`src/rtl/mmu_access_arbiter.sv`:
```
`default_nettype none
//==============================================================================
// Module      : mmu_access_arbiter
// Description : Two-into-one access arbiter in front of the MMU. Port s0
//               (instruction side) and port s1 (data side) compete for a
//               single registered output buffer. The master port is driven
//               only from that buffer, so every accepted beat appears on
//               m_*_o exactly one cycle after the slave handshake. The block
//               sustains one beat per cycle while the master is not full.
//
//               Handshake on every port: a beat transfers when valid=1 and
//               full=0.
//
// Widths      : `XLEN (address/data) and `MMU_USER_W (user sideband) are
//               normally supplied by prv664_config.svh. Fallback values are
//               defined below so the file also elaborates stand-alone.
//
// Build option: MMU_ARB_RR_EN
//               defined   -> round-robin on conflict; the pointer flips to
//                            the port that did not win on every load.
//               undefined -> fixed priority, s1 (data side) wins conflicts;
//                            no pointer register exists.
//
// Ports       :
//   clk_i        in   1           clock, all state on rising edge
//   srst_i       in   1           synchronous active-high reset
//   flush_i      in   1           drop buffered beat, accept nothing
//   sK_id_i      in   8           access id               (K = 0, 1)
//   sK_addr_i    in   XLEN        access address
//   sK_data_i    in   XLEN        store data
//   sK_opcode_i  in   5           access opcode
//   sK_funct_i   in   10          access function
//   sK_user_i    in   MMU_USER_W  user sideband
//   sK_valid_i   in   1           access valid
//   sK_full_o    out  1           back-pressure to slave K
//   m_id_o .. m_user_o  out       buffered beat fields
//   m_valid_o    out  1           buffered beat valid
//   m_full_i     in   1           back-pressure from master
//   m_src_o      out  1           source of buffered beat (0 = s0, 1 = s1)
//
// Revision    : 1.0  initial release
//==============================================================================

`ifndef XLEN
`define XLEN 64
`endif
`ifndef MMU_USER_W
`define MMU_USER_W 8
`endif

module mmu_access_arbiter (
    input  logic                   clk_i,
    input  logic                   srst_i,
    input  logic                   flush_i,

    // slave port 0: instruction side
    input  logic [7:0]             s0_id_i,
    input  logic [`XLEN-1:0]       s0_addr_i,
    input  logic [`XLEN-1:0]       s0_data_i,
    input  logic [4:0]             s0_opcode_i,
    input  logic [9:0]             s0_funct_i,
    input  logic [`MMU_USER_W-1:0] s0_user_i,
    input  logic                   s0_valid_i,
    output logic                   s0_full_o,

    // slave port 1: data side
    input  logic [7:0]             s1_id_i,
    input  logic [`XLEN-1:0]       s1_addr_i,
    input  logic [`XLEN-1:0]       s1_data_i,
    input  logic [4:0]             s1_opcode_i,
    input  logic [9:0]             s1_funct_i,
    input  logic [`MMU_USER_W-1:0] s1_user_i,
    input  logic                   s1_valid_i,
    output logic                   s1_full_o,

    // master port
    output logic [7:0]             m_id_o,
    output logic [`XLEN-1:0]       m_addr_o,
    output logic [`XLEN-1:0]       m_data_o,
    output logic [4:0]             m_opcode_o,
    output logic [9:0]             m_funct_o,
    output logic [`MMU_USER_W-1:0] m_user_o,
    output logic                   m_valid_o,
    input  logic                   m_full_i,
    output logic                   m_src_o
);

    //--------------------------------------------------------------------------
    // Output buffer (single entry)
    //--------------------------------------------------------------------------
    logic                   r_obuf_v;
    logic [7:0]             r_id;
    logic [`XLEN-1:0]       r_addr;
    logic [`XLEN-1:0]       r_data;
    logic [4:0]             r_opcode;
    logic [9:0]             r_funct;
    logic [`MMU_USER_W-1:0] r_user;
    logic                   r_src;

    //--------------------------------------------------------------------------
    // Combinational control
    //--------------------------------------------------------------------------
    logic w_can_load;   // buffer can take a new beat at the next edge
    logic w_grant0;     // s0 wins this cycle (if it can load)
    logic w_grant1;     // s1 wins this cycle (if it can load)
    logic w_load;       // a slave beat is accepted this cycle
    logic w_issue;      // buffered beat leaves on the master port this cycle

    // The buffer is free when empty or when its beat is leaving right now.
    // Flush and reset both forbid accepting anything in their cycle so that
    // no slave ever sees an accept whose beat is then thrown away.
    assign w_can_load = (~r_obuf_v | ~m_full_i) & ~flush_i & ~srst_i;

`ifdef MMU_ARB_RR_EN
    // Round-robin pointer: names the port that wins the next conflict.
    logic r_rr_ptr;

    assign w_grant0 = s0_valid_i & (~s1_valid_i | ~r_rr_ptr);
    assign w_grant1 = s1_valid_i & (~s0_valid_i |  r_rr_ptr);

    // Pointer moves only on an actual load, so a flushed or stalled cycle
    // leaves the fairness order untouched.
    always_ff @(posedge clk_i) begin
        if (srst_i) begin
            r_rr_ptr <= 1'b0;
        end else if (w_load) begin
            r_rr_ptr <= ~w_grant1;
        end
    end
`else
    // Fixed priority: the data side always wins a conflict.
    assign w_grant1 = s1_valid_i;
    assign w_grant0 = s0_valid_i & ~s1_valid_i;
`endif

    assign w_load  = w_can_load & (w_grant0 | w_grant1);
    assign w_issue = r_obuf_v & ~m_full_i & ~flush_i;

    // An idle or losing port sees full=1 as well; only the port actually
    // being accepted sees full=0.
    assign s0_full_o = ~(w_grant0 & w_can_load);
    assign s1_full_o = ~(w_grant1 & w_can_load);

    //--------------------------------------------------------------------------
    // Buffer update
    //--------------------------------------------------------------------------
    always_ff @(posedge clk_i) begin
        if (srst_i) begin
            r_obuf_v <= 1'b0;
            r_id     <= '0;
            r_addr   <= '0;
            r_data   <= '0;
            r_opcode <= '0;
            r_funct  <= '0;
            r_user   <= '0;
            r_src    <= 1'b0;
        end else if (w_load) begin
            // Covers both an empty buffer and issue-with-reload in one edge.
            r_obuf_v <= 1'b1;
            r_src    <= w_grant1;
            if (w_grant1) begin
                r_id     <= s1_id_i;
                r_addr   <= s1_addr_i;
                r_data   <= s1_data_i;
                r_opcode <= s1_opcode_i;
                r_funct  <= s1_funct_i;
                r_user   <= s1_user_i;
            end else begin
                r_id     <= s0_id_i;
                r_addr   <= s0_addr_i;
                r_data   <= s0_data_i;
                r_opcode <= s0_opcode_i;
                r_funct  <= s0_funct_i;
                r_user   <= s0_user_i;
            end
        end else if (flush_i || w_issue) begin
            // Fields are left as they are; only the valid bit matters.
            r_obuf_v <= 1'b0;
        end
        // Otherwise the beat is stalled by m_full_i: every field holds.
    end

    //--------------------------------------------------------------------------
    // Master port: driven from the buffer only
    //--------------------------------------------------------------------------
    // Valid is masked by flush and by reset so a beat being discarded is
    // never presented to the master, not even in the discarding cycle.
    assign m_valid_o  = r_obuf_v & ~flush_i & ~srst_i;
    assign m_id_o     = r_id;
    assign m_addr_o   = r_addr;
    assign m_data_o   = r_data;
    assign m_opcode_o = r_opcode;
    assign m_funct_o  = r_funct;
    assign m_user_o   = r_user;
    assign m_src_o    = r_src;

endmodule

`default_nettype wire

```
`config.mk`:
```
export PLATFORM = asap7
export DESIGN_NAME = mmu_access_arbiter
export DESIGN_NICKNAME = d
export VERILOG_FILES = /design/src/rtl/mmu_access_arbiter.sv
export SDC_FILE = /design/constraint.sdc
export NUM_CORES = 1
export LEC_CHECK = 0
export ABC_AREA = 1
export BUFFER_PORTS_ARGS = -buffer_cell BUFx2_ASAP7_75t_R
export CORE_MARGIN = 1.2
export CORE_UTILIZATION = 56
export CORNER = BC
export CTS_CLUSTER_SIZE = 24
export DETAILED_ROUTE_END_ITERATION = 10
export PLACE_DENSITY = 0.95
export SLEW_MARGIN = 5
export SYNTH_ARGS = -nofsm -noshare
export SYNTH_HDL_FRONTEND = slang
export SYNTH_SLANG_ARGS = --single-unit
```
`constraint.sdc`:
```
# times in ps, capacitances in fF
create_clock -name clk_i -period 650 [get_ports clk_i]
set_clock_uncertainty 5 [all_clocks]
set_input_delay 195 -clock clk_i [delete_from_list [all_inputs] [get_ports clk_i]]
set_output_delay 195 -clock clk_i [all_outputs]
set_load 1 [all_outputs]
```
==> impl_metrics.env, run 1 <==
export IMPL_end_kind="flip-flop"
export IMPL_cp_required_ps=700
export IMPL_period_minus_slack_ps=541
export IMPL_status="finished with violations"
export IMPL_rsz0062_at_grt="false"
export IMPL_die_y_um=19.8
export IMPL_place_gp_congestion=0.625
export IMPL_arrival_ps=591
export IMPL_cts_post_setup_buffers_inserted=0
export IMPL_clk_path_buf_depth=2
export IMPL_std_cell_rows=63
export IMPL_slew_viol_final=15
export IMPL_criticalPathCategory="in2reg"
export IMPL_wl_m3_um=1880
export IMPL_switching_share_pct=32.9
export IMPL_syn_area_sq_um=169
export IMPL_vias=13317
export IMPL_path_clk_slew_ps=17
export IMPL_design_portCount=487
export IMPL_die_area_sq_um=391
export IMPL_cts_buffers=17
export IMPL_m4_length_um=692
export IMPL_synthToLayoutAreaGrowth_pct=23.5
export IMPL_dr_pass1_iters=4
export IMPL_setup_viol=0
export IMPL_drive_gt1_share_pct=30.0
export IMPL_syn_inst=1412
export IMPL_p_switching_mw=0.347
export IMPL_htreeDepth=4
export IMPL_hold_viol_final=0
export IMPL_slew_limit_headroom_pct=-0.554
export IMPL_fin_crit_sh_pct=83.3
export IMPL_max_slew_worst_pin_slew_ps=322
export IMPL_maxCapViolations=0
export IMPL_num_nets_final=2148
export IMPL_crit_slowest_cell="BUFx6f"
export IMPL_routedWlPerCell_um=2.13
export IMPL_ys_ff_latch=161
export IMPL_seq_power_share_pct=38.0
export IMPL_critical_path_max_fanout=84
export IMPL_hp_class="reg2reg"
export IMPL_wl_m2_um=1370
export IMPL_power_density_mw_per_mm2=5050
export IMPL_start_util_pct=57.5
export IMPL_grt_pass1_vias=12751
export IMPL_grt_overflow=0
export IMPL_grt_max_degree=88
export IMPL_whs_ps=38.4
export IMPL_vias_per_cell=6.78
export IMPL_drc_errors=0
export IMPL_antenna_cells=0
export IMPL_p_leak_nw=135
export IMPL_first_iter_violations=278
export IMPL_dpl_hpwl_um=3260
export IMPL_grt_usage_pct=12.7
export IMPL_worstPathCellList="BUFx5, NOR2x1, INVx2, NOR2x2, BUFx6f, BUFx6f, NAND3x1, AOI21x1"
export IMPL_tritoncts="done"
export IMPL_violations="slew limit"
export IMPL_seq_area_frac_synth_pct=27.8
export IMPL_grt_pass1_wl_um=6440
export IMPL_start_kind="primary input"
export IMPL_clockRootBuffer="BUFx4"
export IMPL_finalWirelength_um=4190
export IMPL_cts_hold_buffers_added=0
export IMPL_comb_power_share_pct=25.9
export IMPL_clock_sinks=161
export IMPL_max_freq_ghz=1.85
export IMPL_final_antenna_net_count=0
export IMPL_worst_path_most_repeated_cell="BUFx6f"
export IMPL_setup_tns_ps=0
export IMPL_max_vdd_ir_drop_v=0.00220
export IMPL_ys_types=16
export IMPL_dieWidth_um=19.8
export IMPL_avgSynthCellArea_sq_um=0.120
export IMPL_yosysWarnings=1
export IMPL_clock_latency_ps=65
export IMPL_cts_resized_gates=0
export IMPL_coreArea_sq_um=294
export IMPL_intPower_mw=0.706
export IMPL_max_stage_delay_ps=67
export IMPL_clkPwrFrac_pct=36.1
export IMPL_port_buffers=486
export IMPL_synthesis_nets=1736
cell usage after synthesis, drive strengths merged:
| library cell | n | area, sq um |
|---|---|---|
| NAND2 | 478 | 41.8 |
| INV | 165 | 7.26 |
| DFFHQN | 161 | 46.9 |
| OAI21 | 161 | 18.8 |
| AOI21 | 160 | 18.7 |
| NAND3 | 159 | 25.5 |
| BUF | 121 | 9.29 |
| NOR2 | 5 | 0.554 |
| OA21 | 1 | 0.102 |
| OR4 | 1 | 0.102 |
per-layer routing:
metal	vias to the layer above	track usage (%)	share of wire, %
M7	-	0	0
M6	0	0	0
M2	6815	26.5	33
M3	993	24.2	45
M5	2	3.91	6.1
M4	239	7.81	17
M1	5268	-	-
stage by stage:
step | cells | instance area, sq um | util [%] | setup WS, ps | power (mW)
floorplan | 1412 | 169 | - | 152 | 0.600
detailed placement | 1930 | 202 | 68.7 | 113 | 0.683
global route | 1963 | 209 | 71.0 | 105 | 1.08
finish | 1963 | 209 | 71.0 | 109 | 1.05
CTS | 1962 | 208 | 70.9 | 123 | 1.05
global placement | 1930 | 202 | 68.7 | 107 | 0.681
area by class of cell:
| class | instances | area (sq um) |
|---|---|---|
| Clock inverter | 11 | 2.16 |
| Timing Repair Buffer | 514 | 38.8 |
| Tap cell | 126 | 3.67 |
| Clock buffer | 21 | 4.39 |
| Fill cell | 1349 | 85.1 |
| Sequential cell | 161 | 46.9 |
| Multi-Input combinational cell | 965 | 106 |
| Inverter | 165 | 7.33 |
worst paths after layout:
kind | startpoint | endpoint | slack (ps) | cells after the start
setup / recovery | srst_i | m_addr_o[20] | 109 | 8
hold / removal | m_addr_o[25] | m_addr_o[25] | 38 | 3
setup reg to reg | r_obuf_v | m_addr_o[20] | 263 | 6
hold reg to reg | m_addr_o[25] | m_addr_o[25] | 38 | 3
power groups by stage:
stage                     registers (mW)  clock network, mW  logic, mW
after floorplan                    0.413                  0      0.187
after global placement             0.413                  0      0.268
after detailed placement           0.413                  0      0.270
after CTS                          0.401              0.383      0.271
after global routing               0.401              0.394      0.284
final                              0.401              0.381      0.272
state kept, by name, summed over array words and instances (netlist names):
name        count
m_user_o        8
m_id_o          8
m_addr_o       64
r_obuf_v        1
m_data_o       64
m_funct_o      10
m_opcode_o      5
m_src_o         1
worst max-delay path, delay by kind of cell:
kind	cells	cell delay [ps]
AO/OA/AOI/OAI	1	10
buffers and inverters	4	154
AND/OR/NAND/NOR	3	81
cell usage in the layout (no fill, tap or decap), drive strengths merged:
| cell | n |
|---|---|
| NAND3 | 159 |
| CKINVDC | 4 |
| BUF | 535 |
| OR4 | 1 |
| AOI21 | 160 |
| OAI21 | 161 |
| NAND2 | 478 |
| OA21 | 1 |
| DFFHQN | 161 |
| NOR2 | 5 |
| INV | 172 |
cells by family after synthesis:
| kind of cell | Yosys count | share of synthesized area, % |
|---|---|---|
| DFF | 161 | 27.8 |
| and+or+nand+nor | 643 | 40.2 |
| buffers and inverters | 286 | 9.79 |
| AOI/OAI and AO/OA | 322 | 22.2 |
(Power assumes the default switching activity.)
==> run 2, diff against run 1 <==
Settings changed: CORE_UTILIZATION 56 to 47, PLACE_DENSITY 0.95 to 0.91.
Clock period 650 ps to 460 ps, I/O delays scaled along.
==> run 2 against run 1 <==
Effect of this change: the flow now finishes without violations; clock-buffer cell count grew 2; clock power grew 55%; setup slack lost 37 ps; global-route usage shrank 1.4 points; register-to-register slack lost 70 ps; critical endpoint is now m_data_o[7]; largest power group is now clock.
==> impl_metrics.env, run 2 (synthesis gave the netlist of run 1 again) <==
export IMPL_status="completed"
export IMPL_max_vdd_ir_drop_v=0.00283
export IMPL_first_iter_violations=264
export IMPL_crit_buf_inv=5
export IMPL_max_freq_ghz=2.58
export IMPL_clockRootBuffer="BUFx4"
export IMPL_vias=13491
export IMPL_clk_path_buf_depth=2
export IMPL_hold_viol_final=0
export IMPL_drive_gt1_share_pct=30.7
export IMPL_place_gp_congestion=0.575
export IMPL_rrSetupSlack_ps=193
export IMPL_crit_slowest_cell="BUFx6f"
export IMPL_p_leak_nw=138
export IMPL_cts_buffers=17
export IMPL_dpl_cell_count=1958
export IMPL_tritoncts="done"
export IMPL_grt_pass1_wl_um=6650
export IMPL_cts_resized_gates=0
export IMPL_hp_class="reg2reg"
export IMPL_cp_required_ps=500
export IMPL_criticalPathCategory="in2reg"
export IMPL_grt_max_degree=83
export IMPL_finalWirelength_um=4360
export IMPL_coreArea_sq_um=352
export IMPL_design_portCount=487
export IMPL_slew_viol_final=0
export IMPL_htreeDepth=4
export IMPL_setup_tns_ps=0
export IMPL_rsz0062_at_grt="false"
export IMPL_synthToLayoutAreaGrowth_pct=25.3
export IMPL_final_common_cell="BUFx2"
export IMPL_hp_start="m_addr_o[36]"
export IMPL_whs_path_depth=3
export IMPL_clock_sinks=161
export IMPL_fin_crit_sh_pct=84.3
export IMPL_layout_common_cells="BUFx2, NAND2x1, INVx1"
export IMPL_start_util_pct=48.0
export IMPL_critical_path_max_fanout=56
export IMPL_arrival_ps=428
export IMPL_worstPathCellList="BUFx5, BUFx6f, BUFx16f, BUFx6f, BUFx16f, AOI21x1"
export IMPL_dieWidth_um=21.4
export IMPL_reg2regPathDepth=6
export IMPL_clock_latency_ps=63
export IMPL_num_nets_final=2165
export IMPL_std_cell_rows=69
export IMPL_max_stage_delay_ps=39
export IMPL_min_to="m_addr_o[36]"
export IMPL_rr_endpoint="m_addr_o[41]"
export IMPL_grt_overflow=0
export IMPL_setup_viol=0
export IMPL_grt_usage_pct=11.3
export IMPL_drc_errors=0
export IMPL_slew_limit_headroom_pct=23.3
export IMPL_path_clk_slew_ps=14
export IMPL_die_y_um=21.4
export IMPL_port_buffers=486
export IMPL_power_density_mw_per_mm2=7310
export IMPL_cp_top_family="buffers and inverters"
export IMPL_cts_hold_buffers_added=0
export IMPL_dpl_hpwl_um=3420
export IMPL_reg2reg_from="r_obuf_v"
export IMPL_dr_pass1_iters=4
export IMPL_antenna_cells=0
export IMPL_crit_cells=6
export IMPL_maxCapViolations=0
export IMPL_max_slew_worst_pin_slew_ps=245
export IMPL_end_kind="flip-flop"
export IMPL_routedWlPerCell_um=2.19
export IMPL_die_area_sq_um=456
export IMPL_cts_post_setup_buffers_inserted=0
export IMPL_period_minus_slack_ps=388
export IMPL_vias_per_cell=6.77
export IMPL_final_antenna_net_count=0
export IMPL_start_kind="primary input"
export IMPL_final_cells=1992
export IMPL_grt_pass1_vias=12750
## run 2: cell types whose count changed in the layout (fill, tap and decap cells not counted)
cell          change
INVx5             -1
BUFx3            +11
BUFx24            +2
CKINVDCx6p67      -3
BUFx6f            +5
CKINVDCx5p33      +3
INVx6             -3
BUFx16f           +1
INVx8             +2
## run 2: final cells by class
cell class                 instances  area [sq um]
clock buffer                      23          5.26
clock inverter                     9          1.91
fill                            1660           140
inverter                         165          7.33
multi-input combinational        965           106
sequential                       161          46.9
tap                              138          4.02
timing repair buffer             531          40.8
## run 2: worst max-delay path by stage
stage / start / to / slack, ps
5_1_grt: srst_i / m_id_o[3] / 83
2_1_floorplan: srst_i / s1_full_o / 76
6_report: srst_i / m_data_o[7] / 72
3_5_place_dp: s1_valid_i / m_user_o[2] / 85
3_3_place_gp: s1_valid_i / r_obuf_v / 90
4_1_cts: s1_valid_i / s0_full_o / 94
## run 2: where the power goes
part	internal, mW	switching [mW]	leakage [nW]
sequential	0.560	0.00640	26.4
clock	0.344	0.247	6.03
combinational	0.150	0.240	105
## run 2: worst register-to-register path, stage delays in order (launching register included)
cell and delay (ps):
DFFHQNx1 48, NOR2x1 21, NOR2x2 14, BUFx6f 24, BUFx6f 86, NAND3x1 53
AOI21x1 9
## run 2: layer usage
metal | share of wire, % | routed length [um] | up-vias | GRT usage [%]
M7 | 0 | 0 | - | 0
M4 | 16 | 688 | 231 | 6.78
M1 | - | - | 5302 | -
M2 | 34 | 1470 | 6977 | 23.7
M6 | 0 | 0 | 0 | 0
M3 | 45 | 1970 | 975 | 21.5
M5 | 5.5 | 240 | 6 | 3.56
## run 2: through the flow
stage / setup WS [ps] / util, % / hold WS (ps) / total power [mW] / area, sq um
after global routing: 83.1 / 60.1 / 39.9 / 1.58 / 212
after detailed placement: 84.9 / 57.9 / 38.4 / 0.971 / 204
after floorplan: 76.2 / - / 39.3 / 0.848 / 169
after global placement: 89.7 / 57.9 / 38.1 / 0.967 / 204
after CTS: 94.0 / 60.0 / 38.7 / 1.55 / 211
final: 72.0 / 60.1 / 38.4 / 1.55 / 212
==> run 3, diff against run 2 <==
Settings changed: CORE_UTILIZATION 47 to 52, PLACE_DENSITY 0.91 to 0.94.
Clock period 460 ps to 400 ps, I/O delays scaled along.
==> run 3 against run 2 <==
Effect of this change: the flow now finishes with violations (slew limit); first-iteration DRC count up 23%; sequential power grew 15%; global-route usage up 0.73 points; via count rose by 0.21%; final area decreased by 0.75%; setup slack got worse by 15 ps; combinational power grew 16%; largest power group unchanged.
==> impl_metrics.env, run 3 (synthesis gave the netlist of run 1 again) <==
export IMPL_cts_buffers=17
export IMPL_whs_ps=38.6
export IMPL_rrSetupSlack_ps=106
export IMPL_p_leak_nw=137
export IMPL_rr_endpoint="m_data_o[8]"
export IMPL_port_buffers=486
export IMPL_design_portCount=487
export IMPL_coreArea_sq_um=320
export IMPL_start_util_pct=52.7
export IMPL_slew_limit_headroom_pct=-23.9
export IMPL_path_clk_slew_ps=14
export IMPL_layout_common_cells="BUFx2, NAND2x1, INVx1"
export IMPL_synthToLayoutAreaGrowth_pct=24.4
export IMPL_period_minus_slack_ps=343
export IMPL_criticalPathCategory="in2out"
export IMPL_max_slew_worst_pin_slew_ps=396
export IMPL_clock_latency_ps=62
export IMPL_max_freq_ghz=2.91
export IMPL_rsz0062_at_grt="false"
export IMPL_wl_m3_um=1950
export IMPL_place_gp_congestion=0.582
export IMPL_vias=13520
export IMPL_grt_pass1_wl_um=6470
export IMPL_clkPwrFrac_pct=38.8
export IMPL_power_density_mw_per_mm2=8590
export IMPL_setup_tns_ps=0
export IMPL_routedWlPerCell_um=2.14
export IMPL_cts_post_setup_buffers_inserted=0
export IMPL_final_antenna_net_count=0
export IMPL_intPower_mw=1.28
export IMPL_place_ws_ps=58.3
export IMPL_start_kind="primary input"
export IMPL_m4_length_um=755
export IMPL_first_iter_violations=326
export IMPL_hp_start="m_addr_o[39]"
export IMPL_seq_power_share_pct=36.1
export IMPL_wl_m2_um=1320
export IMPL_violations="slew limit"
export IMPL_cts_hold_buffers_added=0
export IMPL_die_area_sq_um=417
export IMPL_grt_max_degree=91
export IMPL_num_nets_final=2160
export IMPL_grt_overflow=0
export IMPL_slew_viol_final=83
export IMPL_clock_sinks=161
export IMPL_arrival_ps=218
export IMPL_grt_pass1_vias=12995
export IMPL_final_area_sq_um=210
export IMPL_std_cell_rows=66
export IMPL_htreeDepth=4
export IMPL_end_kind="primary output"
export IMPL_setup_viol=0
export IMPL_switching_share_pct=29.3
export IMPL_maxCapViolations=0
export IMPL_whs_path_depth=3
export IMPL_cp_required_ps=275
export IMPL_max_vdd_ir_drop_v=0.00338
export IMPL_hold_viol_final=0
export IMPL_min_to="m_addr_o[39]"
export IMPL_drc_errors=0
export IMPL_drive_gt1_share_pct=30.4
export IMPL_clk_path_buf_depth=2
export IMPL_final_common_cell="BUFx2"
export IMPL_antenna_cells=0
export IMPL_dpl_hpwl_um=3350
export IMPL_fin_crit_sh_pct=85.8
export IMPL_critical_path_max_fanout=5
export IMPL_reg2reg_from="r_obuf_v"
export IMPL_comb_power_share_pct=25.1
export IMPL_status="finished with violations"
export IMPL_dieWidth_um=20.4
export IMPL_die_y_um=20.4
export IMPL_finalWirelength_um=4230
export IMPL_vias_per_cell=6.83
export IMPL_hp_class="reg2reg"
export IMPL_reg2regPathDepth=5
export IMPL_clockRootBuffer="BUFx4"
export IMPL_dr_pass1_iters=4
export IMPL_grt_usage_pct=12.0
export IMPL_setup_slack_ps=56.7
export IMPL_p_switching_mw=0.528
export IMPL_tritoncts="done"
export IMPL_cts_resized_gates=0
export IMPL_placed_cell_area_sq_um=204
-- run 3: layer usage --
layer,global-route usage (%),vias to the layer above
M7,0,-
M6,0,0
M5,3.25,4
M4,7.26,236
M3,23.3,1059
M2,25.2,6931
M1,-,5290
-- run 3: per-stage QoR --
| step | util (%) | cells | power [mW] |
|---|---|---|---|
| floorplan | - | 1412 | 0.975 |
| global placement | 63.5 | 1949 | 1.11 |
| detailed placement | 63.5 | 1949 | 1.12 |
| CTS | 65.6 | 1979 | 1.80 |
| global route | 65.6 | 1979 | 1.84 |
| finish | 65.6 | 1979 | 1.80 |
-- run 3: critical path, stage by stage --
cell     delay [ps]
BUFx5            17
NOR2x1           17
INVx2            15
NOR2x2           13
NAND2x1          15
BUFx2            18
-- run 3: worst max-delay path by stage --
stage	slack, ps	end	start	cells after the start
2_1_floorplan	52	s1_full_o	srst_i	6
3_3_place_gp	60	s1_full_o	srst_i	6
3_5_place_dp	58	s1_full_o	srst_i	6
4_1_cts	58	s1_full_o	srst_i	6
5_1_grt	53	s1_full_o	srst_i	6
6_report	57	s1_full_o	srst_i	6
-- run 3: power groups by stage --
stage	clock [mW]	combinational, mW	sequential [mW]
after floorplan	0	0.304	0.671
after global placement	0	0.439	0.671
after detailed placement	0	0.445	0.671
after CTS	0.704	0.446	0.653
after global routing	0.721	0.469	0.653
final	0.700	0.453	0.652
-- run 3: area by class of cell --
cell class,count,area (sq um)
timing repair buffer,526,40.0
tap,132,3.85
clock buffer,28,6.36
sequential,161,46.9
fill,1452,110
multi-input combinational,965,106
clock inverter,2,0.190
inverter,165,7.33
